Note: the PDK is modified. The flow below ran on IHP SG13G2 with a modified .lib file, in which the cells' delays, pin capacitances and power were randomly rescaled. The results are therefore not those of the original IHP SG13G2. The other PDK files (.lef, .gds, wire RC) are unchanged.

$ cat config.mk
export PLATFORM = ihp-sg13g2
export DESIGN_NAME = dsp_share_arbiter_flat
export DESIGN_NICKNAME = d
export VERILOG_FILES = /design/src/rtl/dsp_share_if.sv /design/src/rtl/dsp_share_arbiter.sv /design/src/flat_wrapper.sv
export SDC_FILE = /design/constraint.sdc
export NUM_CORES = 1
export LEC_CHECK = 0
export ABC_AREA = 1
export BUFFER_PORTS_ARGS = -buffer_cell sg13g2_buf_2
export CAP_MARGIN = 20
export CORE_AREA = 22 22 159 175
export CTS_CLUSTER_SIZE = 6
export DETAILED_ROUTE_END_ITERATION = 8
export DIE_AREA = 0 0 181 197
export LIB_FILES = /design/modified/sg13g2_stdcell_typ_1p20V_25C.lib
export SETUP_SLACK_MARGIN = 0.05
export SYNTH_ARGS = -nofsm -noshare
export SYNTH_HDL_FRONTEND = slang
export SYNTH_SLANG_ARGS = --single-unit
export TNS_END_PERCENT = 100
$ cat constraint.sdc
create_clock -name clk_i -period 0.8 [get_ports clk_i]
set_clock_uncertainty 0.05 [all_clocks]
set_input_delay 0.04 -clock clk_i [delete_from_list [all_inputs] [get_ports clk_i]]
set_output_delay 0.04 -clock clk_i [all_outputs]
set_load 0.005 [all_outputs]
$ cat src/rtl/dsp_share_if.sv
// Bundle of all handshake and DSP-side signals around dsp_share_arbiter.
//   slave  : the arbiter's view (takes requests, drives responses and the DSP)
//   master : the environment's view (requesters plus the DSP slice)
// Signals:
//   reqN_valid_i/op_i/a_i/b_i  requester N operation offer
//   reqN_ready_o               requester N offer taken this cycle
//   rspN_valid_o/result_o/err_o requester N response pulse and held result
//   dsp_op_o/a_o/b_o/start_o   launch side of the shared DSP slice
//   dsp_result_i               DSP result, valid DSP_LATENCY cycles after start
interface dsp_share_if #(
  parameter int DATA_WIDTH   = 8,
  parameter int RESULT_WIDTH = 16,
  parameter int OP_WIDTH     = 3
);
  logic                    req0_valid_i;
  logic                    req0_ready_o;
  logic [OP_WIDTH-1:0]     req0_op_i;
  logic [DATA_WIDTH-1:0]   req0_a_i;
  logic [DATA_WIDTH-1:0]   req0_b_i;
  logic                    rsp0_valid_o;
  logic [RESULT_WIDTH-1:0] rsp0_result_o;
  logic                    rsp0_err_o;

  logic                    req1_valid_i;
  logic                    req1_ready_o;
  logic [OP_WIDTH-1:0]     req1_op_i;
  logic [DATA_WIDTH-1:0]   req1_a_i;
  logic [DATA_WIDTH-1:0]   req1_b_i;
  logic                    rsp1_valid_o;
  logic [RESULT_WIDTH-1:0] rsp1_result_o;
  logic                    rsp1_err_o;

  logic [OP_WIDTH-1:0]     dsp_op_o;
  logic [DATA_WIDTH-1:0]   dsp_a_o;
  logic [DATA_WIDTH-1:0]   dsp_b_o;
  logic                    dsp_start_o;
  logic [RESULT_WIDTH-1:0] dsp_result_i;
  logic                    busy_o;

  modport slave (
    input  req0_valid_i, req0_op_i, req0_a_i, req0_b_i,
    output req0_ready_o, rsp0_valid_o, rsp0_result_o, rsp0_err_o,
    input  req1_valid_i, req1_op_i, req1_a_i, req1_b_i,
    output req1_ready_o, rsp1_valid_o, rsp1_result_o, rsp1_err_o,
    output dsp_op_o, dsp_a_o, dsp_b_o, dsp_start_o, busy_o,
    input  dsp_result_i
  );

  modport master (
    output req0_valid_i, req0_op_i, req0_a_i, req0_b_i,
    input  req0_ready_o, rsp0_valid_o, rsp0_result_o, rsp0_err_o,
    output req1_valid_i, req1_op_i, req1_a_i, req1_b_i,
    input  req1_ready_o, rsp1_valid_o, rsp1_result_o, rsp1_err_o,
    input  dsp_op_o, dsp_a_o, dsp_b_o, dsp_start_o, busy_o,
    output dsp_result_i
  );
endinterface

$ cat src/rtl/dsp_share_arbiter.sv
// Round-robin sharing of one pipelined DSP slice between two requesters.
// One op is accepted in IDLE, launched (ISSUE), waited on for DSP_LATENCY
// cycles (WAIT) and its result returned as a one-cycle pulse (RESP) to the
// requester that issued it. Illegal op codes skip the DSP and respond with
// result 0 / err 1 one cycle after acceptance.
// Ports:
//   clk_i    clock (clk_100 domain)
//   reset_i  synchronous, active-high reset
//   bus      dsp_share_if.slave: requester handshakes, responses, DSP side
module dsp_share_arbiter #(
  parameter int DATA_WIDTH   = 8,
  parameter int RESULT_WIDTH = 16,
  parameter int OP_WIDTH     = 3,
  parameter int DSP_LATENCY  = 3,
  parameter int NUM_OPS      = 6
) (
  input  logic        clk_i,
  input  logic        reset_i,
  dsp_share_if.slave  bus
);

  localparam int CNT_W = (DSP_LATENCY < 2) ? 1 : $clog2(DSP_LATENCY + 1);
  localparam logic [CNT_W-1:0]  LAT_LOAD = CNT_W'(DSP_LATENCY);
  // One extra bit so NUM_OPS == 2**OP_WIDTH still compares correctly.
  localparam logic [OP_WIDTH:0] OP_LIMIT = (OP_WIDTH + 1)'(NUM_OPS);

  typedef enum logic [1:0] {IDLE, ISSUE, WAIT, RESP} state_t;

  state_t                  state_reg, state_next;
  logic                    last_grant_reg;
  logic                    owner_reg;
  logic [CNT_W-1:0]        cnt_reg;
  logic [OP_WIDTH-1:0]     dsp_op_reg;
  logic [DATA_WIDTH-1:0]   dsp_a_reg;
  logic [DATA_WIDTH-1:0]   dsp_b_reg;
  logic                    dsp_start_reg;

  logic                    grant;
  logic                    ready0, ready1, accept;
  logic [OP_WIDTH-1:0]     sel_op;
  logic [DATA_WIDTH-1:0]   sel_a, sel_b;
  logic                    sel_legal;
  logic                    illegal_take;
  logic                    capture;

  // Arbitration and next state. A lone requester always wins; on contention
  // the one that did not win last time goes first.
  always_comb begin
    grant      = ~last_grant_reg;
    if (bus.req0_valid_i && !bus.req1_valid_i) begin
      grant = 1'b0;
    end else if (bus.req1_valid_i && !bus.req0_valid_i) begin
      grant = 1'b1;
    end
    ready0       = (state_reg == IDLE) && bus.req0_valid_i && !grant;
    ready1       = (state_reg == IDLE) && bus.req1_valid_i && grant;
    accept       = ready0 || ready1;
    sel_op       = grant ? bus.req1_op_i : bus.req0_op_i;
    sel_a        = grant ? bus.req1_a_i  : bus.req0_a_i;
    sel_b        = grant ? bus.req1_b_i  : bus.req0_b_i;
    sel_legal    = ({1'b0, sel_op} < OP_LIMIT);
    illegal_take = accept && !sel_legal;
    capture      = (state_reg == WAIT) && (cnt_reg == CNT_W'(1));

    state_next = state_reg;
    case (state_reg)
      IDLE:  if (accept) state_next = sel_legal ? ISSUE : RESP;
      ISSUE: state_next = WAIT;
      WAIT:  if (capture) state_next = RESP;
      RESP:  state_next = IDLE;
      default: state_next = IDLE;
    endcase
  end

  always_ff @(posedge clk_i) begin
    if (reset_i) begin
      state_reg <= IDLE;
    end else begin
      state_reg <= state_next;
    end
  end

  // Launch-side datapath. The DSP operands are loaded on the accept edge so
  // they are already valid during the ISSUE cycle alongside the start strobe.
  always_ff @(posedge clk_i) begin
    if (reset_i) begin
      last_grant_reg <= 1'b1;
      owner_reg      <= 1'b0;
      cnt_reg        <= '0;
      dsp_op_reg     <= '0;
      dsp_a_reg      <= '0;
      dsp_b_reg      <= '0;
      dsp_start_reg  <= 1'b0;
    end else begin
      dsp_start_reg <= 1'b0;
      case (state_reg)
        IDLE: begin
          if (accept) begin
            owner_reg      <= grant;
            last_grant_reg <= grant;
            if (sel_legal) begin
              dsp_op_reg    <= sel_op;
              dsp_a_reg     <= sel_a;
              dsp_b_reg     <= sel_b;
              dsp_start_reg <= 1'b1;
            end
          end
        end
        ISSUE:   cnt_reg <= LAT_LOAD;
        WAIT:    cnt_reg <= cnt_reg - CNT_W'(1);
        default: ;
      endcase
    end
  end

  // Per-requester response registers; only the owner of the completing op
  // is touched, the other requester keeps its last result.
  for (genvar gi = 0; gi < 2; gi++) begin : g_rsp
    logic                    valid_reg;
    logic [RESULT_WIDTH-1:0] result_reg;
    logic                    err_reg;

    always_ff @(posedge clk_i) begin
      if (reset_i) begin
        valid_reg  <= 1'b0;
        result_reg <= '0;
        err_reg    <= 1'b0;
      end else begin
        valid_reg <= 1'b0;
        if (illegal_take && (grant == 1'(gi))) begin
          valid_reg  <= 1'b1;
          result_reg <= '0;
          err_reg    <= 1'b1;
        end else if (capture && (owner_reg == 1'(gi))) begin
          valid_reg  <= 1'b1;
          result_reg <= bus.dsp_result_i;
          err_reg    <= 1'b0;
        end
      end
    end
  end

  assign bus.req0_ready_o  = ready0;
  assign bus.req1_ready_o  = ready1;
  assign bus.rsp0_valid_o  = g_rsp[0].valid_reg;
  assign bus.rsp0_result_o = g_rsp[0].result_reg;
  assign bus.rsp0_err_o    = g_rsp[0].err_reg;
  assign bus.rsp1_valid_o  = g_rsp[1].valid_reg;
  assign bus.rsp1_result_o = g_rsp[1].result_reg;
  assign bus.rsp1_err_o    = g_rsp[1].err_reg;
  assign bus.dsp_op_o      = dsp_op_reg;
  assign bus.dsp_a_o       = dsp_a_reg;
  assign bus.dsp_b_o       = dsp_b_reg;
  assign bus.dsp_start_o   = dsp_start_reg;
  assign bus.busy_o        = (state_reg != IDLE);

endmodule

$ cat src/flat_wrapper.sv
// flat-port wrapper written by rule: the top's interface ports become plain ports
module dsp_share_arbiter_flat 
#(
  parameter int DATA_WIDTH   = 8,
  parameter int RESULT_WIDTH = 16,
  parameter int OP_WIDTH     = 3,
  parameter int DSP_LATENCY  = 3,
  parameter int NUM_OPS      = 6
)
  (clk_i, reset_i, bus_req0_valid_i, bus_req0_op_i, bus_req0_a_i, bus_req0_b_i, bus_req0_ready_o, bus_rsp0_valid_o, bus_rsp0_result_o, bus_rsp0_err_o, bus_req1_valid_i, bus_req1_op_i, bus_req1_a_i, bus_req1_b_i, bus_req1_ready_o, bus_rsp1_valid_o, bus_rsp1_result_o, bus_rsp1_err_o, bus_dsp_op_o, bus_dsp_a_o, bus_dsp_b_o, bus_dsp_start_o, bus_busy_o, bus_dsp_result_i);
  dsp_share_if #(.DATA_WIDTH(DATA_WIDTH), .RESULT_WIDTH(RESULT_WIDTH), .OP_WIDTH(OP_WIDTH)) bus_i ();
  input  logic clk_i;
  input  logic reset_i;
  input wire logic [$bits(bus_i.req0_valid_i)-1:0] bus_req0_valid_i;
  input wire logic [$bits(bus_i.req0_op_i)-1:0] bus_req0_op_i;
  input wire logic [$bits(bus_i.req0_a_i)-1:0] bus_req0_a_i;
  input wire logic [$bits(bus_i.req0_b_i)-1:0] bus_req0_b_i;
  output wire logic [$bits(bus_i.req0_ready_o)-1:0] bus_req0_ready_o;
  output wire logic [$bits(bus_i.rsp0_valid_o)-1:0] bus_rsp0_valid_o;
  output wire logic [$bits(bus_i.rsp0_result_o)-1:0] bus_rsp0_result_o;
  output wire logic [$bits(bus_i.rsp0_err_o)-1:0] bus_rsp0_err_o;
  input wire logic [$bits(bus_i.req1_valid_i)-1:0] bus_req1_valid_i;
  input wire logic [$bits(bus_i.req1_op_i)-1:0] bus_req1_op_i;
  input wire logic [$bits(bus_i.req1_a_i)-1:0] bus_req1_a_i;
  input wire logic [$bits(bus_i.req1_b_i)-1:0] bus_req1_b_i;
  output wire logic [$bits(bus_i.req1_ready_o)-1:0] bus_req1_ready_o;
  output wire logic [$bits(bus_i.rsp1_valid_o)-1:0] bus_rsp1_valid_o;
  output wire logic [$bits(bus_i.rsp1_result_o)-1:0] bus_rsp1_result_o;
  output wire logic [$bits(bus_i.rsp1_err_o)-1:0] bus_rsp1_err_o;
  output wire logic [$bits(bus_i.dsp_op_o)-1:0] bus_dsp_op_o;
  output wire logic [$bits(bus_i.dsp_a_o)-1:0] bus_dsp_a_o;
  output wire logic [$bits(bus_i.dsp_b_o)-1:0] bus_dsp_b_o;
  output wire logic [$bits(bus_i.dsp_start_o)-1:0] bus_dsp_start_o;
  output wire logic [$bits(bus_i.busy_o)-1:0] bus_busy_o;
  input wire logic [$bits(bus_i.dsp_result_i)-1:0] bus_dsp_result_i;
  assign bus_i.req0_valid_i = bus_req0_valid_i;
  assign bus_i.req0_op_i = bus_req0_op_i;
  assign bus_i.req0_a_i = bus_req0_a_i;
  assign bus_i.req0_b_i = bus_req0_b_i;
  assign bus_req0_ready_o = bus_i.req0_ready_o;
  assign bus_rsp0_valid_o = bus_i.rsp0_valid_o;
  assign bus_rsp0_result_o = bus_i.rsp0_result_o;
  assign bus_rsp0_err_o = bus_i.rsp0_err_o;
  assign bus_i.req1_valid_i = bus_req1_valid_i;
  assign bus_i.req1_op_i = bus_req1_op_i;
  assign bus_i.req1_a_i = bus_req1_a_i;
  assign bus_i.req1_b_i = bus_req1_b_i;
  assign bus_req1_ready_o = bus_i.req1_ready_o;
  assign bus_rsp1_valid_o = bus_i.rsp1_valid_o;
  assign bus_rsp1_result_o = bus_i.rsp1_result_o;
  assign bus_rsp1_err_o = bus_i.rsp1_err_o;
  assign bus_dsp_op_o = bus_i.dsp_op_o;
  assign bus_dsp_a_o = bus_i.dsp_a_o;
  assign bus_dsp_b_o = bus_i.dsp_b_o;
  assign bus_dsp_start_o = bus_i.dsp_start_o;
  assign bus_busy_o = bus_i.busy_o;
  assign bus_i.dsp_result_i = bus_dsp_result_i;
  dsp_share_arbiter #(.DATA_WIDTH(DATA_WIDTH), .RESULT_WIDTH(RESULT_WIDTH), .OP_WIDTH(OP_WIDTH), .DSP_LATENCY(DSP_LATENCY), .NUM_OPS(NUM_OPS)) u_core (.clk_i(clk_i), .reset_i(reset_i), .bus(bus_i));
endmodule
$ cat ihp-sg13g2_excerpts/config.mk
# Excerpt of ihp-sg13g2/config.mk
# The design's config.mk overrides what is set with ?=.
export DONT_USE_CELLS += \
sg13g2_lgcp_1 \
sg13g2_sighold \
sg13g2_slgcp_1 \
sg13g2_dfrbp_2
export MIN_ROUTING_LAYER    ?= Metal2
export MAX_ROUTING_LAYER    ?= Metal5
$ cat ihp-sg13g2_excerpts/tech.lef
# Excerpt of ihp-sg13g2/lef/sg13g2_tech.lef
LAYER Metal1
  TYPE ROUTING ;
  DIRECTION HORIZONTAL ;
  PITCH 0.42 ;
  WIDTH 0.16 ;
END Metal1
LAYER Metal2
  TYPE ROUTING ;
  DIRECTION VERTICAL ;
  PITCH 0.48 ;
  WIDTH 0.20 ;
END Metal2
LAYER Metal3
  TYPE ROUTING ;
  DIRECTION HORIZONTAL ;
  PITCH 0.42 ;
  WIDTH 0.20 ;
END Metal3
LAYER Metal4
  TYPE ROUTING ;
  DIRECTION VERTICAL ;
  PITCH 0.48 ;
  WIDTH 0.20 ;
END Metal4
LAYER Metal5
  TYPE ROUTING ;
  DIRECTION HORIZONTAL ;
  PITCH 0.42 ;
  WIDTH 0.20 ;
END Metal5
# Excerpt of ihp-sg13g2/lef/sg13g2_stdcell.lef
SITE CoreSite
  CLASS CORE ;
  SIZE 0.48 BY 3.78 ;
END CoreSite
$ cat ihp-sg13g2_excerpts/setRC.tcl
# Excerpt of ihp-sg13g2/setRC.tcl
# Resistance in kohm and capacitance in pF, per um of wire. Final timing uses extracted values instead.
set_layer_rc -layer Metal2 -resistance 2.53519E-03 -capacitance 1.69121E-04
set_layer_rc -layer Metal3 -resistance 1.54329E-03 -capacitance 1.82832E-04
set_layer_rc -layer Metal4 -resistance 6.31424E-04 -capacitance 1.66454E-04
set_layer_rc -layer Metal5 -resistance 6.84051E-04 -capacitance 8.57431E-05
set_wire_rc -signal -resistance 2.07259E-03 -capacitance 1.73072E-04
set_wire_rc -clock -resistance 2.48603E-03 -capacitance 1.44812E-04
$ cat ihp-sg13g2_excerpts/modified/cells.lib
/* Modified .lib (not the original IHP SG13G2 values) */
/* An excerpt, not the whole library; the values are the modified ones that the flow read. Cells:
   for some kinds of gate, the type with the most total area after synthesis (run 1). Some cells of
   the worst setup path after synthesis (run 1) are included. Some of that path's arcs have their
   delay table, with only the index points near the path's slews and loads. Further tables are
   examples, with their first few index points only. Everything else is left out. */
/* /design/modified/sg13g2_stdcell_typ_1p20V_25C.lib (modified) */
library (sg13g2_stdcell_typ_1p20V_25C) {
  delay_model : table_lookup;
  capacitive_load_unit (1,pf);
  leakage_power_unit : "1pW";
  time_unit : "1ns";
  voltage_unit : "1V";
  input_threshold_pct_fall : 50;
  input_threshold_pct_rise : 50;
  nom_voltage : 1.2;
  output_threshold_pct_fall : 50;
  output_threshold_pct_rise : 50;
  slew_lower_threshold_pct_fall : 20;
  slew_lower_threshold_pct_rise : 20;
  slew_upper_threshold_pct_fall : 80;
  slew_upper_threshold_pct_rise : 80;
  power_lut_template (POWER_7x7ds1) {
    variable_1 : input_transition_time;
    variable_2 : total_output_net_capacitance;
  }
  lu_table_template (TIMING_DELAY_7x7ds1) {
    variable_1 : input_net_transition;
    variable_2 : total_output_net_capacitance;
  }
  power_lut_template (passive_POWER_7x1ds1) {
    variable_1 : input_transition_time;
  }
  cell (sg13g2_a21oi_1) {
    area : 9.072;
    cell_leakage_power : 161.413;
    pin (Y) {
      direction : "output";
      function : "!((A1*A2)+B1)";
      max_capacitance : 0.3;
      internal_power () {
        related_pin : "B1";
        rise_power (POWER_7x7ds1) {
          index_1 ("0.0186, 0.0966");
          index_2 ("0.001, 0.0234");
          values ( \
            "0.00134492, 0.00161325", \
            "0.00130927, 0.00146401" \
          );
        }
      }
    }
    pin (A1) {
      direction : "input";
      capacitance : 0.00325503;
    }
    pin (A2) {
      direction : "input";
      capacitance : 0.00329345;
    }
    pin (B1) {
      direction : "input";
      capacitance : 0.00310855;
    }
  }
  cell (sg13g2_a21oi_2) {
    area : 14.5152;
    pin (Y) {
      direction : "output";
      function : "!((A1*A2)+B1)";
      max_capacitance : 0.6;
      timing () {
        related_pin : "A2";
        timing_sense : negative_unate;
        timing_type : combinational;
        cell_rise (TIMING_DELAY_7x7ds1) {
          index_1 ("0.0186, 0.0966");
          index_2 ("0.001, 0.0468");
          values ( \
            "0.0285574, 0.104005", \
            "0.0439872, 0.122559" \
          );
        }
      }
    }
    pin (A1) {
      direction : "input";
      capacitance : 0.00627808;
    }
    pin (A2) {
      direction : "input";
      capacitance : 0.0065667;
    }
    pin (B1) {
      direction : "input";
      capacitance : 0.00609132;
    }
  }
  cell (sg13g2_buf_8) {
    area : 23.5872;
    cell_leakage_power : 817.374;
    pin (X) {
      direction : "output";
      function : "A";
      max_capacitance : 2.4;
      timing () {
        related_pin : "A";
        timing_sense : positive_unate;
        timing_type : combinational;
        cell_rise (TIMING_DELAY_7x7ds1) {
          index_1 ("0.0186, 0.0966");
          index_2 ("0.001, 0.1872, 0.312");
          values ( \
            "0.0474898, 0.109404, 0.146691", \
            "0.0796267, 0.142541, 0.179701" \
          );
        }
      }
    }
    pin (A) {
      direction : "input";
      capacitance : 0.0120777;
    }
  }
  cell (sg13g2_dfrbpq_1) {
    area : 48.9888;
    cell_leakage_power : 1061.87;
    pin (Q) {
      direction : "output";
      function : "IQ";
      max_capacitance : 0.3;
      timing () {
        related_pin : "CLK";
        timing_sense : non_unate;
        timing_type : rising_edge;
        cell_rise (TIMING_DELAY_7x7ds1) {
          index_1 ("0.0186, 0.0966, 0.174");
          index_2 ("0.001, 0.0234");
          values ( \
            "0.0969134, 0.137365", \
            "0.120207, 0.161015", \
            "0.136122, 0.176855" \
          );
        }
      }
    }
    pin (CLK) {
      direction : "input";
      capacitance : 0.00360058;
      internal_power () {
        rise_power (passive_POWER_7x1ds1) {
          index_1 ("0.0186, 0.0966, 0.174");
          values ( \
            "0.0127038, 0.0122596, 0.0122899" \
          );
        }
      }
    }
    pin (D) {
      direction : "input";
      capacitance : 0.00184551;
    }
    pin (RESET_B) {
      direction : "input";
      capacitance : 0.00661266;
    }
    ff (IQ,IQN) {
      clear : "RESET_B'";
      clocked_on : "CLK";
      next_state : "D";
    }
  }
  cell (sg13g2_inv_1) {
    area : 5.4432;
    cell_leakage_power : 68.0435;
    pin (Y) {
      direction : "output";
      function : "!(A)";
      max_capacitance : 0.3;
    }
    pin (A) {
      direction : "input";
      capacitance : 0.00389973;
    }
  }
  cell (sg13g2_inv_4) {
    area : 10.8864;
    pin (Y) {
      direction : "output";
      function : "!(A)";
      max_capacitance : 1.2;
      timing () {
        related_pin : "A";
        timing_sense : negative_unate;
        timing_type : combinational;
        cell_fall (TIMING_DELAY_7x7ds1) {
          index_1 ("0.0186, 0.0966");
          index_2 ("0.001, 0.0936");
          values ( \
            "0.00992141, 0.0439897", \
            "0.019508, 0.071783" \
          );
        }
      }
    }
    pin (A) {
      direction : "input";
      capacitance : 0.0152607;
    }
  }
  cell (sg13g2_nand2_1) {
    area : 7.2576;
    cell_leakage_power : 146.242;
    pin (Y) {
      direction : "output";
      function : "!(A*B)";
      max_capacitance : 0.3;
      internal_power () {
        related_pin : "B";
        rise_power (POWER_7x7ds1) {
          index_1 ("0.0186, 0.0966");
          index_2 ("0.001, 0.0234, 0.039");
          values ( \
            "0.00170715, 0.00183627, 0.00181467", \
            "0.00157364, 0.00171714, 0.00172169" \
          );
        }
      }
    }
    pin (A) {
      direction : "input";
      capacitance : 0.00386715;
    }
    pin (B) {
      direction : "input";
      capacitance : 0.00399068;
    }
  }
  cell (sg13g2_nand2_2) {
    area : 10.8864;
    pin (Y) {
      direction : "output";
      function : "!(A*B)";
      max_capacitance : 0.6;
      timing () {
        related_pin : "A";
        timing_sense : negative_unate;
        timing_type : combinational;
        cell_fall (TIMING_DELAY_7x7ds1) {
          index_1 ("0.0186, 0.0966");
          index_2 ("0.0468, 0.078");
          values ( \
            "0.0745225, 0.113091", \
            "0.0985333, 0.137571" \
          );
        }
      }
    }
    pin (A) {
      direction : "input";
      capacitance : 0.00749277;
    }
    pin (B) {
      direction : "input";
      capacitance : 0.00765559;
    }
  }
  cell (sg13g2_nor2_2) {
    area : 10.8864;
    pin (Y) {
      direction : "output";
      function : "!(A+B)";
      max_capacitance : 0.3;
      timing () {
        related_pin : "B";
        timing_sense : negative_unate;
        timing_type : combinational;
        cell_rise (TIMING_DELAY_7x7ds1) {
          index_1 ("0.0186, 0.0966");
          index_2 ("0.001, 0.0234");
          values ( \
            "0.021432, 0.0685289", \
            "0.0355936, 0.091937" \
          );
        }
      }
    }
    pin (A) {
      direction : "input";
      capacitance : 0.00574529;
    }
    pin (B) {
      direction : "input";
      capacitance : 0.00554828;
    }
  }
  cell (sg13g2_nor3_2) {
    area : 16.3296;
    cell_leakage_power : 276.708;
    pin (Y) {
      direction : "output";
      function : "!(A+B+C)";
      max_capacitance : 0.6;
      timing () {
        related_pin : "C";
        timing_sense : negative_unate;
        timing_type : combinational;
        cell_rise (TIMING_DELAY_7x7ds1) {
          index_1 ("0.0186, 0.0966");
          index_2 ("0.001, 0.0468, 0.078");
          values ( \
            "0.0319456, 0.174933, 0.269624", \
            "0.0479739, 0.195159, 0.290344" \
          );
        }
      }
    }
    pin (A) {
      direction : "input";
      capacitance : 0.00570209;
    }
    pin (B) {
      direction : "input";
      capacitance : 0.00569428;
    }
    pin (C) {
      direction : "input";
      capacitance : 0.00551613;
    }
  }
  cell (sg13g2_o21ai_1) {
    area : 9.072;
    cell_leakage_power : 276.075;
    pin (Y) {
      direction : "output";
      function : "!((A1+A2)*B1)";
      max_capacitance : 0.3;
      timing () {
        related_pin : "A1";
        timing_sense : negative_unate;
        timing_type : combinational;
        cell_rise (TIMING_DELAY_7x7ds1) {
          index_1 ("0.0186, 0.0966");
          index_2 ("0.001, 0.0234");
          values ( \
            "0.0641678, 0.214682", \
            "0.0915344, 0.245791" \
          );
        }
      }
    }
    pin (A1) {
      direction : "input";
      capacitance : 0.00421444;
    }
    pin (A2) {
      direction : "input";
      capacitance : 0.00417575;
    }
    pin (B1) {
      direction : "input";
      capacitance : 0.00401204;
    }
  }
  cell (sg13g2_tiehi) {
    area : 7.2576;
    cell_leakage_power : 103.938;
    pin (L_HI) {
      direction : "output";
      function : "1";
    }
  }
}
The following results are with the modified .lib, not the original.
**Word-level counts from Yosys, hierarchy flattened**

Index checks and enable logic that the tools add are counted.

- Bits in registers: 62
- Input bits: 58
- Word-level logic and storage cells: 74

- Add/subtract/negate cells: 1
- Magnitude comparators: 1
- Equal/unequal tests: 6
- Mux-type cells: 19
- Bitwise logic cells: 5
- Reductions and logical operators: 28

Operators with widths:

| kind | number |
|---|---|
| 2-to-1 mux 8 bit | 2 |
| logical AND 1 bit | 12 |
| 2-to-1 mux 1 bit | 11 |
| one-hot mux 2 bit (4 select lines) | 1 |
| nonzero test 2 bit | 4 |
| 2-to-1 mux 2 bit | 3 |
| NOT 1 bit | 5 |
| == test 2 x 1 -> 1 bit, second input constant | 2 |
| == test 2 bit, second input constant | 2 |
| zero test 1 bit | 4 |
| != test 2 x 1 -> 1 bit, second input constant | 2 |
| one-hot mux 2 bit (2 select lines) | 1 |
| AND reduction 2 bit | 2 |
| OR reduction 2 bit | 2 |
| < comparator 3 bit, second input constant | 1 |
| 2-to-1 mux 3 bit | 1 |
| AND reduction 3 bit | 1 |
| OR reduction 3 bit | 1 |
| zero test 2 bit | 1 |
| subtractor 2 x 1 -> 2 bit, second input constant | 1 |
| logical OR 1 bit | 1 |

**Depth between registers and ports, before layout**

Gate-level depths: netlist (run 1).

- Depth in word-level cells: 10
- Gate-level depth with buffers: 10

**Worst setup path after synthesis (run 1)**

Ideal clock, no wire load.

- Path type: register -> register
- Start point: reg u_core.state_reg[1]
- End point: reg u_core.g_rsp[0].result_reg[10], in the netlist u_core.bus.rsp0_result_o[10]
- Setup time: 72 ps
- Arrival: 578 ps
- Data required time: 678 ps
- Path slack: 101 ps
- Stages on the path, launching flop included: 10
- Cell sequence: dfrbpq_1 > inv_4 > nor2_2 > inv_1 > nor3_2 > nand2_2 > inv_4 > buf_8 > nand2_1 > a21oi_2

- Longest elaborated chain between the ends: 7

Ends and longest elaborated chain:

| what | RTL line | text |
|---|---|---|
| start, declared | dsp_share_arbiter.sv:29 | `state_t state_reg, state_next;` |
| start signal, assigned | dsp_share_arbiter.sv:79 | `state_reg <= state_next;` |
| zero test 2 bit | dsp_share_arbiter.sv:55, dsp_share_arbiter.sv:56 |  |
| logical AND 1 bit (on tied branches) (2 in series) | dsp_share_arbiter.sv:55, dsp_share_arbiter.sv:56 |  |
| logical OR 1 bit | dsp_share_arbiter.sv:57 | `accept = ready0 \|\| ready1;` |
| logical AND 1 bit | dsp_share_arbiter.sv:62 | `illegal_take = accept && !sel_legal;` |
| logical AND 1 bit | dsp_share_arbiter.sv:130 | `if (illegal_take && (grant == 1'(gi))) begin` |
| OR reduction 2 bit (no line) | - |  |
| end signal, assigned | dsp_share_arbiter.sv:136 | `result_reg <= bus.dsp_result_i;` |
| end, declared | dsp_share_arbiter.sv:120 | `logic [RESULT_WIDTH-1:0] result_reg;` |

Several ways; a longest one is shown, not always the timed one.
A chain may end at the register's enable or synchronous reset.

**Final worst setup path (run 1)**

- Start point: reg u_core.state_reg[0]
- End point: out bus_busy_o

- Longest elaborated chain between the ends: 1

Ends and longest elaborated chain:

| what | RTL line | text |
|---|---|---|
| nonzero test 2 bit | dsp_share_arbiter.sv:155 | `assign bus.busy_o = (state_reg != IDLE);` |
| end, declared | flat_wrapper.sv:34 | `output wire logic [$bits(bus_i.busy_o)-1:0] bus_busy_o;` |

Every way passes these cells.

**The excerpt's cells in the synthesized netlist (run 1)**

Instances and area:

| cell | number | area (µm²) |
|---|---|---|
| dfrbpq_1 | 62 | 3037.3 |
| nand2_1 | 126 | 914.5 |
| a21oi_1 | 41 | 372.0 |
| a21oi_2 | 21 | 304.8 |
| buf_8 | 7 | 165.1 |
| nand2_2 | 11 | 119.8 |
| inv_1 | 9 | 49.0 |
| inv_4 | 3 | 32.7 |
| o21ai_1 | 3 | 27.2 |
| nor3_2 | 1 | 16.3 |
| nor2_2 | 1 | 10.9 |
| tiehi | 1 | 7.3 |
| other types (9) | 62 | 567.9 |
| total | 348 | 5624.6 |

**Cell delays on the worst setup path before layout (run 1)**

Ideal clock, no wire load.

- Path type: register -> register
- Launch clock arrival: 0.0000 ns

Arcs:

| cell | timing arc | edge in and out | input transition (ns) | load (pF) | cell delay (ns) |
|---|---|---|---|---|---|
| dfrbpq_1 | CLK->Q | rise->rise | 0.0000 | 0.0185 | 0.1229 |
| inv_4 | A->Y | rise->fall | 0.0523 | 0.0169 | 0.0212 |
| nor2_2 | B->Y | fall->rise | 0.0151 | 0.0152 | 0.0504 |
| inv_1 | A->Y | rise->fall | 0.0558 | 0.0092 | 0.0322 |
| nor3_2 | C->Y | fall->rise | 0.0249 | 0.0152 | 0.0778 |
| nand2_2 | A->Y | rise->fall | 0.0905 | 0.0505 | 0.1012 |
| inv_4 | A->Y | fall->rise | 0.0936 | 0.0358 | 0.0403 |
| buf_8 | A->X | rise->rise | 0.0338 | 0.0392 | 0.0665 |
| nand2_1 | A->Y | rise->fall | 0.0284 | 0.0065 | 0.0328 |
| a21oi_2 | A2->Y | fall->rise | 0.0291 | 0.0018 | 0.0320 |

- Arrival: 0.5775 ns
- Data required time: 0.6782 ns
- Path slack: 0.1007 ns

The following results are with the modified .lib, not the original.
==> results of run 1 <==
## stage by stage
step           setup slack (ps)  power, W  util [%]  std cells
6_report                 -13.14   0.01153     44.68        646
5_1_grt                  -41.10   0.01204     44.68        646
4_1_cts                  -6.680   0.01146     44.18        639
3_5_place_dp              11.63  0.007474     35.15        543
3_3_place_gp              37.36  0.007431     35.15        543
2_1_floorplan             100.7  0.006756         -        409
## worst min-delay path: stages
cell	delay [ps]
buf_2	60
nand2_2	40
nor2_1	40
buf_2	70
inv_1	30
a21oi_1	30
## cell type report
cell class,count,area share [%]
Inverter,15,1.119
Tie cell,62,4.869
Sequential cell,62,32.91
Multi-Input combinational cell,252,24.05
Timing Repair Buffer,236,28.75
Clock buffer,19,8.306
## per-layer routing
metal	share of wire (%)	track usage [%]
Metal2	54	15.19
Metal4	3.7	0.3683
Metal5	0	0
Metal3	43	9.247
## cell families after synthesis
kind of cell,count (synthesis),synth area share [%]
other,1,0.1290
and+or+nand+nor,187,26.65
AOI/OAI and AO/OA,65,12.52
buffers and inverters,33,6.710
DFF,62,54.00
## cell usage after synthesis (all sizes together)
| cell | instances | area (um^2) |
|---|---|---|
| dfrbpq | 62 | 3037 |
| inv | 15 | 103.4 |
| o21ai | 3 | 27.22 |
| nor2b | 1 | 9.072 |
| buf | 18 | 274.0 |
| a21oi | 62 | 676.8 |
| nand2 | 137 | 1034 |
| nand3 | 43 | 390.1 |
| nand2b | 1 | 14.52 |
| nor3 | 2 | 25.40 |
| nor2 | 3 | 25.40 |
| tiehi | 1 | 7.258 |
## worst min path at each step
stage / from / to / cells past startpoint
3_5_place_dp: bus_dsp_result_i[4] / u_core.bus.rsp1_result_o[4] / 3
2_1_floorplan: reset_i / u_core.bus.dsp_a_o[0] / 1
4_1_cts: bus_req1_valid_i / u_core.bus.rsp1_err_o / 5
3_3_place_gp: bus_dsp_result_i[1] / u_core.bus.rsp0_result_o[1] / 3
6_report: bus_req1_valid_i / u_core.owner_reg / 6
5_1_grt: bus_req0_valid_i / u_core.owner_reg / 6
## report_power, final
group          internal, W  switching, W
combinational     0.000893       0.00139
sequential         0.00548      0.000177
clock              0.00213       0.00146
## repair_timing
action                                  CTS  global route
hold endpoints to repair                 60             1
pin swaps                                 8            13
resized for setup                        15             8
setup buffers                            22             9
endpoints found under the setup margin   18            39
==> results.md, run 1 <==
* Synth unique cells at 21
* Slowest stage delay, CP at 120 ps
* Crit path capture: bus_busy_o
* Core area at 20680 um^2
* Detail Route Antenna Nets at 0
* Setup TNS at -17.19 ps
* Placed inst area at 7270 um^2
* Max-cap violations at 0
* Metal2 wire length at 8.426 mm
* Rows at 40
* Register area at 3041 um^2
* Final slew viol count at 0
* Hold Fails Final Rpt at 1
* Syn Inst Count at 348
* I/O pin total at 117
* Initial antenna violation count at 0
* Routed Wire Length at 15.74 mm
* RR Startpoint: u_core.state_reg[0]
* Worst Hold Class: primary input to flip-flop
* Hpwl dp at 11.27 mm
* Fill cell count at 1245
* Relative slew margins at 92.30%
* Critical path class: flip-flop to output port
* Setup crit start kind: flip-flop
* Fraction of layout cells with a size suffix above 1 at 33.13%
* # H-tree levels at 4
* CTS tree: built
* Reg-to-Reg End: u_core.bus.dsp_a_o[6]
* GR Util All Layers at 6.010%
* CP Cell Sequence: inv_2, nand2_2, buf_1, buf_1, buf_1, buf_2
* Via density at 5.085
* Pre-antenna DRT Iters at 4
* Synthesized area per cell at 16.16 um^2
* Total grt overflow at 0
* Register area share after synthesis at 54.00%
* Worst reg-to-reg path cell count at 10
* WL Metal3 at 6.732 mm
* First-pass GRT wire length at 23.74 mm
* TritonCTS buffer count at 17
* Synthesized flop and latch total at 62
* Post-layout min period at 813.1 ps
* PortBufs at 116
* Arrival time at the worst endpoint at 720 ps
* CP required at 710 ps
* CP top delay family: buffers and inverters
* Total number of vias at 3285
* DR WL Metal4 at 577 um
* Critical path depth at 6
* Slowest-stage cell, CP: dfrbpq_2
* Status: complete, but fails checks
* Failing checks: hold timing, fanout limit, setup timing
* Synth Warn # at 1
* Tap Count at 0
* Sink Count at 62
* Width of the chip at 181 um
* Largest net degree at the start of global routing at 17
* Area delta synth->final at 64.29%
* Die area at 35660 um^2
* Max Buffers Root-to-Sink at 2
* Vias in the first global route at 3414
* Final period utilization at 101.6%
* Peak Freq at 1230 MHz
* Clock Latency Late Sink at 290 ps
* RePlAce Congestion at 0.5751
* # diodes at 0
* Final Cell Area at 9241 um^2
* Most frequent cells in the layout: buf_2 (133), nand2_1 (123), tiehi (62)
* CP startpoint: u_core.state_reg[0]
* P per Cell Area at 1248 nW/um^2
* Worst Path Max Fanout at 4
* RSZ-0062 raised after global routing: true
* Synthesized area at 5625 um^2
* Initial DRC count at 128
* Root Buffer Master: buf_8
* Worst-margin pin slew at 193.0 ps
* Crit-path most repeated cell: buf_1
* Hold_ws at -16.52 ps
* DIE HEIGHT at 197 um
* R2R Setup Slk at 0 ps
* Starting Density at 27.19%
* Maximum resistive drop on vdd at 31.40 mV
* Reg clk slew, reported paths at 20 ps
* Buf/Inv on CP at 5
* WL per Instance at 24.36 um
* Final net count at 704
* Multi-input combinational cell area at 2223 um^2
* Crit end category: output port
* Commonest non-fill, non-tap cell in the layout: buf_2
* Max-fanout violation count at 1
* Hold Buf Count CTS at 55
* Leak at 1362 nW
* Worst setup margin at -13.14 ps
* Final setup vio count at 4
* Remaining DRCs at 0
No activity file was read; power rests on OpenSTA's default activity.
==> run 2: changes to the inputs <==
Settings changed: CTS_BUF_LIST set to sg13g2_buf_4 sg13g2_buf_8.
The following results are with the modified .lib, not the original.
==> results.md, run 2 (synthesis gave the netlist of run 1 again) <==
* # H-tree levels at 4
* Pre-antenna DRT Iters at 4
* Int Power at 0.007418 W
* RePlAce Congestion at 0.5751
* GR Util All Layers at 5.722%
* PortBufs at 116
* Flop pwr share at 56.5%
* CP required at 710 ps
* Total power draw at 0.01003 W
* Final net count at 692
* WL per Instance at 23.98 um
* Vias in the first global route at 3300
* Area delta synth->final at 58.81%
* Leak at 1391 nW
* Worst Hold Class: primary input to flip-flop
* Commonest non-fill, non-tap cell in the layout: buf_2
* Power share of the clock group at 21.9%
* Status: complete, but fails checks
* Routed Wire Length at 15.20 mm
* Detail Route Antenna Nets at 0
* Width of the chip at 181 um
* Total grt overflow at 0
* Switching component of the power at 0.002609 W
* Setup crit start kind: flip-flop
* CTS tree: built
* I/O pin total at 117
* RSZ-0062 raised after global routing: true
* Hpwl dp at 11.27 mm
* Remaining DRCs at 0
* Crit end category: output port
* Initial antenna violation count at 0
* Metal2 Usage GRT at 13.83%
* Worst Path Max Fanout at 5
* Slowest stage delay, CP at 120 ps
* Arrival time at the worst endpoint at 670 ps
* Largest net degree at the start of global routing at 17
* CP top delay family: buffers and inverters
* Die area at 35660 um^2
* Initial DRC count at 105
* Final slew viol count at 0
* Tap Count at 0
* # diodes at 0
* Peak Freq at 1324 MHz
* Total number of vias at 3186
* Slowest-stage cell, CP: dfrbpq_2
* Post-layout min period at 755.2 ps
* Root Buffer Master: buf_8
* First-pass GRT wire length at 22.64 mm
* Critical path class: flip-flop to output port
* Fill cell count at 1272
* Most frequent cells in the layout: buf_2 (125), nand2_1 (120), tiehi (62)
* Via density at 5.025
* Max-fanout violation count at 1
* DIE HEIGHT at 197 um
* Placed inst area at 7270 um^2
* Setup TNS at 0 ps
* Final period utilization at 94.40%
* Buf/Inv on CP at 4
* Max Buffers Root-to-Sink at 2
* CP Cell Sequence: inv_2, nand2_2, inv_2, nand2_2, nor2b_2, buf_1, buf_2
* Final Cell Area at 8932 um^2
* Starting Density at 27.19%
* Comb power frac at 21.6%
* TritonCTS buffer count at 17
* Core area at 20680 um^2
* Metal3 GRT Util at 9.373%
* Rows at 40
* Fraction of layout cells with a size suffix above 1 at 35.49%
* Most Used Layer, Global Route: Metal2
* Final core occ at 43.18%
* Relative slew margins at 94.00%
* Metal4 Usage GRT at 0.2286%
* Worst-margin pin slew at 150.4 ps
* P per Cell Area at 1123 nW/um^2
* Reg clk slew, reported paths at 20 ps
* Sink Count at 62
* Final setup vio count at 0
* Maximum resistive drop on vdd at 12.36 mV
* Hold Fails Final Rpt at 0
* Max-cap violations at 0
* Hold_ws at 15.93 ps
* Failing checks: fanout limit
* Sw frac at 26.01%
* Clock Latency Late Sink at 210 ps
[run 2: path summary, 6_finish.rpt]
check	from	end	slack [ps]	depth (start not counted)
hold reg to reg	u_core.state_reg[0]	u_core.state_reg[0]	120	1
setup reg to reg	u_core.state_reg[0]	u_core.bus.rsp0_result_o[14]	60	10
setup / recovery	u_core.state_reg[0]	bus_req0_ready_o	40	7
hold / removal	bus_req0_op_i[1]	u_core.state_reg[1]	20	5
[run 2: metal layers]
| layer | part of all wire (%) | wire (um) |
|---|---|---|
| Metal5 | 0.0066 | 1 |
| Metal2 | 54 | 8134 |
| Metal3 | 44 | 6759 |
| Metal4 | 2.0 | 305 |
[run 2: worst register-to-register path: stages, from the launching register on]
cell and delay (ps):
dfrbpq_2 120, inv_2 30, nand2_2 50, inv_2 30
nand2_2 40, nor2b_2 60, buf_1 70, nand3_1 80
nand2_2 60, buf_8 80, a21oi_2 20
[run 2: what timing repair did]
action	4_1_cts	5_1_grt
hold buffers	54	0
gates resized for setup	9	36
gates cloned	0	0
pin swaps	4	11
setup endpoints to repair	38	56
endpoints found under the hold margin	51	0
setup buffers	5	13
[run 2: power by group through the flow]
stage / Clock [W] / Combinational (W) / Sequential [W]
2_1_floorplan: 0 / 0.00110 / 0.00566
3_3_place_gp: 0 / 0.00175 / 0.00568
3_5_place_dp: 0 / 0.00178 / 0.00570
4_1_cts: 0.00227 / 0.00197 / 0.00566
5_1_grt: 0.00240 / 0.00239 / 0.00569
6_report: 0.00220 / 0.00217 / 0.00566
[run 2: final cells by class]
type                       instances  area [um^2]  share of cell area [%]
sequential                        62         3043                   34.06
timing repair buffer             224         2642                   29.58
multi-input combinational        252         2277                   25.49
tie                               62        450.0                   5.038
clock buffer                      17        401.0                   4.489
inverter                          15        108.9                   1.219
clock inverter                     2        10.89                  0.1219
[run 2: per-stage QoR]
stage                     setup WS, ps  std cells
after floorplan                  100.7        409
after global placement           37.36        543
after detailed placement         11.63        543
after CTS                        50.22        621
after global routing             6.962        634
final                            44.78        634
==> run 3: changes to the inputs <==
Settings changed: ABC_AREA 1 to not set, CORE_AREA 22 22 159 175 to 22 22 154 171, DIE_AREA 0 0 181 197 to 0 0 176 193, SETUP_SLACK_MARGIN 0.05 to 0.02.
The following results are with the modified .lib, not the original.
==> results.md, run 3 <==
* Remaining DRCs at 0
* Arrival time at the worst endpoint at 880 ps
* Die area at 33970 um^2
* Hpwl dp at 11.09 mm
* Placed Instances at 503
* Max Buffers Root-to-Sink at 2
* Routed Wire Length at 15.17 mm
* Flop pwr share at 60.9%
* Worst-margin pin slew at 173.2 ps
* Initial DRC count at 127
* Worst reg-to-reg path cell count at 7
* Top cell type's share of synthesized area at 57.47%
* Synth unique cells at 28
* Int Power at 0.006738 W
* Setup TNS at 0 ps
* Switching component of the power at 0.001854 W
* TritonCTS buffer count at 17
* Synth top area cells: dfrbpq_1 (57%), nand2_1 (9.9%), a21oi_1 (6.9%)
* DR WL Metal4 at 414 um
* Detail Route Antenna Nets at 0
* Synthesized flop and latch total at 62
* Reg clk slew, reported paths at 30 ps
* Via density at 5.182
* Register area share after synthesis at 57.47%
* Power share of the clock group at 26.9%
* Critical path class: flip-flop to flip-flop
* Fill cell count at 1182
* Area leader, netlist: dfrbpq_1
* First-pass GRT wire length at 23.10 mm
* Fraction of layout cells with a size suffix above 1 at 29.30%
* RePlAce Congestion at 0.5942
* Synthesized area per cell at 16.89 um^2
* Max-fanout violation count at 1
* Post-synth top cells: nand2_1 (72), dfrbpq_1 (62), a21oi_1 (40)
* Total number of vias at 3130
* PortBufs at 116
* Worst setup margin at 12.65 ps
* Hold Fails Final Rpt at 0
* DIE HEIGHT at 193 um
* Syn Inst Count at 313
* Worst Path Max Fanout at 8
* Initial antenna violation count at 0
* GR Util All Layers at 6.260%
* Synth Warn # at 1
* CTS tree: built
* RSZ-0062 raised after global routing: true
* Total grt overflow at 0
* Hold depth at 5
* Starting Density at 27.26%
* WL Metal3 at 6.919 mm
* Tap Count at 0
* Metal2 wire length at 7.836 mm
* Final core occ at 43.95%
* Largest net degree at the start of global routing at 17
* P per Cell Area at 1008 nW/um^2
* Commonest non-fill, non-tap cell in the layout: buf_2
* Final net count at 649
* Crit end category: flip-flop
* Maximum resistive drop on vdd at 12.42 mV
* Relative slew margins at 93.09%
* Worst Hold Class: primary input to flip-flop
* CP required at 890 ps
* Failing checks: fanout limit
* Place WS at -12.86 ps
* Post-layout min period at 787.4 ps
* Max-cap violations at 0
* Synthesized area at 5285 um^2
* Final setup vio count at 0
* Most frequent cells in the layout: buf_2 (126), nand2_1 (70), tiehi (62)
* Ys flop type: dfrbpq_1
* Rows at 39
* Core area at 19390 um^2
* Slowest stage delay, CP at 110 ps
* Vias in the first global route at 3368
* Comb power frac at 12.1%
* Root Buffer Master: buf_8
* WL per Instance at 25.12 um
* # diodes at 0
* Sw frac at 21.57%
* Peak Freq at 1270 MHz
* Layout Cells excl Fill at 604
* Area delta synth->final at 61.24%
* Top-count cell post-synth: nand2_1
* Slowest-stage cell, CP: dfrbpq_2
* Status: complete, but fails checks
* CP Cell Sequence: nor2_2, buf_2, nand4_1, buf_4, buf_8, o21ai_1, nor3_2
* Setup crit start kind: flip-flop
* # H-tree levels at 4
* Sink Count at 62
* I/O pin total at 117
* Clock Latency Late Sink at 210 ps
* Final period utilization at 98.42%
* Leak at 1281 nW
* Width of the chip at 176 um
* Pre-antenna DRT Iters at 4
* Final slew viol count at 0
## run 3: repair_timing
item	in CTS	in global routing
hold buffers	57	0
gates cloned	0	0
hold endpoints to repair	57	0
setup buffers	9	3
endpoints found under the setup margin	18	52
resized for setup	11	4
pin swaps	7	3
## run 3: metal layers
layer | GRT usage (%) | vias to the layer above | share of wire (%)
Metal1 | - | 1622 | -
Metal3 | 10.17 | 75 | 46
Metal4 | 0.2730 | 0 | 2.7
Metal5 | 0 | - | 0
Metal2 | 15.22 | 1433 | 52
## run 3: power groups by stage
stage	Clock (W)	Sequential, W	Combinational, W
after floorplan	0	0.00526	0.000461
after global placement	0	0.00527	0.000806
after global routing	0.00252	0.00525	0.00115
final	0.00231	0.00524	0.00104
after detailed placement	0	0.00528	0.000828
after CTS	0.00239	0.00524	0.00102
## run 3: worst max-delay path: cells and delay by family (launching register included)
| family | cells | cell delay [ps] |
|---|---|---|
| buf+inv | 3 | 260 |
| flops | 1 | 110 |
| simple gates | 3 | 180 |
| compound gates | 1 | 110 |
## run 3: layout make-up
| type | count | area [um^2] | area share (%) |
|---|---|---|---|
| clock buffer | 17 | 401.0 | 4.705 |
| inverter | 10 | 59.88 | 0.7026 |
| timing repair buffer | 218 | 2468 | 28.95 |
| sequential | 62 | 3041 | 35.68 |
| clock inverter | 15 | 81.65 | 0.9581 |
| multi-input combinational | 220 | 2021 | 23.72 |
| tie | 62 | 450.0 | 5.280 |
## run 3: kinds of logic after synthesis
group / share of synthesized area (%)
AOI/OAI and AO/OA: 12.02
xor gates and xnor gates: 0.2746
buffers and inverters: 4.497
DFF: 57.47
muxes: 0.3433
other: 0.1373
and+or+nand+nor: 25.27
## run 3: stage by stage
stage / hold WS [ps] / total power, W / instance area, um^2
3_5_place_dp: 113.3 / 0.006103 / 6927
5_1_grt: 14.17 / 0.008921 / 8522
4_1_cts: 0.2993 / 0.008647 / 8479
2_1_floorplan: 48.58 / 0.005720 / 5752
6_report: 21.30 / 0.008593 / 8522
3_3_place_gp: 109.8 / 0.006075 / 6927
## run 3: path summary, 6_finish.rpt
| path | start | slack (ps) | to |
|---|---|---|---|
| worst max-delay path | u_core.state_reg[0] | 10 | u_core.bus.dsp_b_o[0] |
| worst min-delay path | bus_req1_valid_i | 20 | u_core.state_reg[0] |
| worst max register to register | u_core.state_reg[0] | 10 | u_core.bus.dsp_b_o[0] |
| worst min register to register | u_core.bus.rsp1_result_o[3] | 130 | u_core.bus.rsp1_result_o[3] |
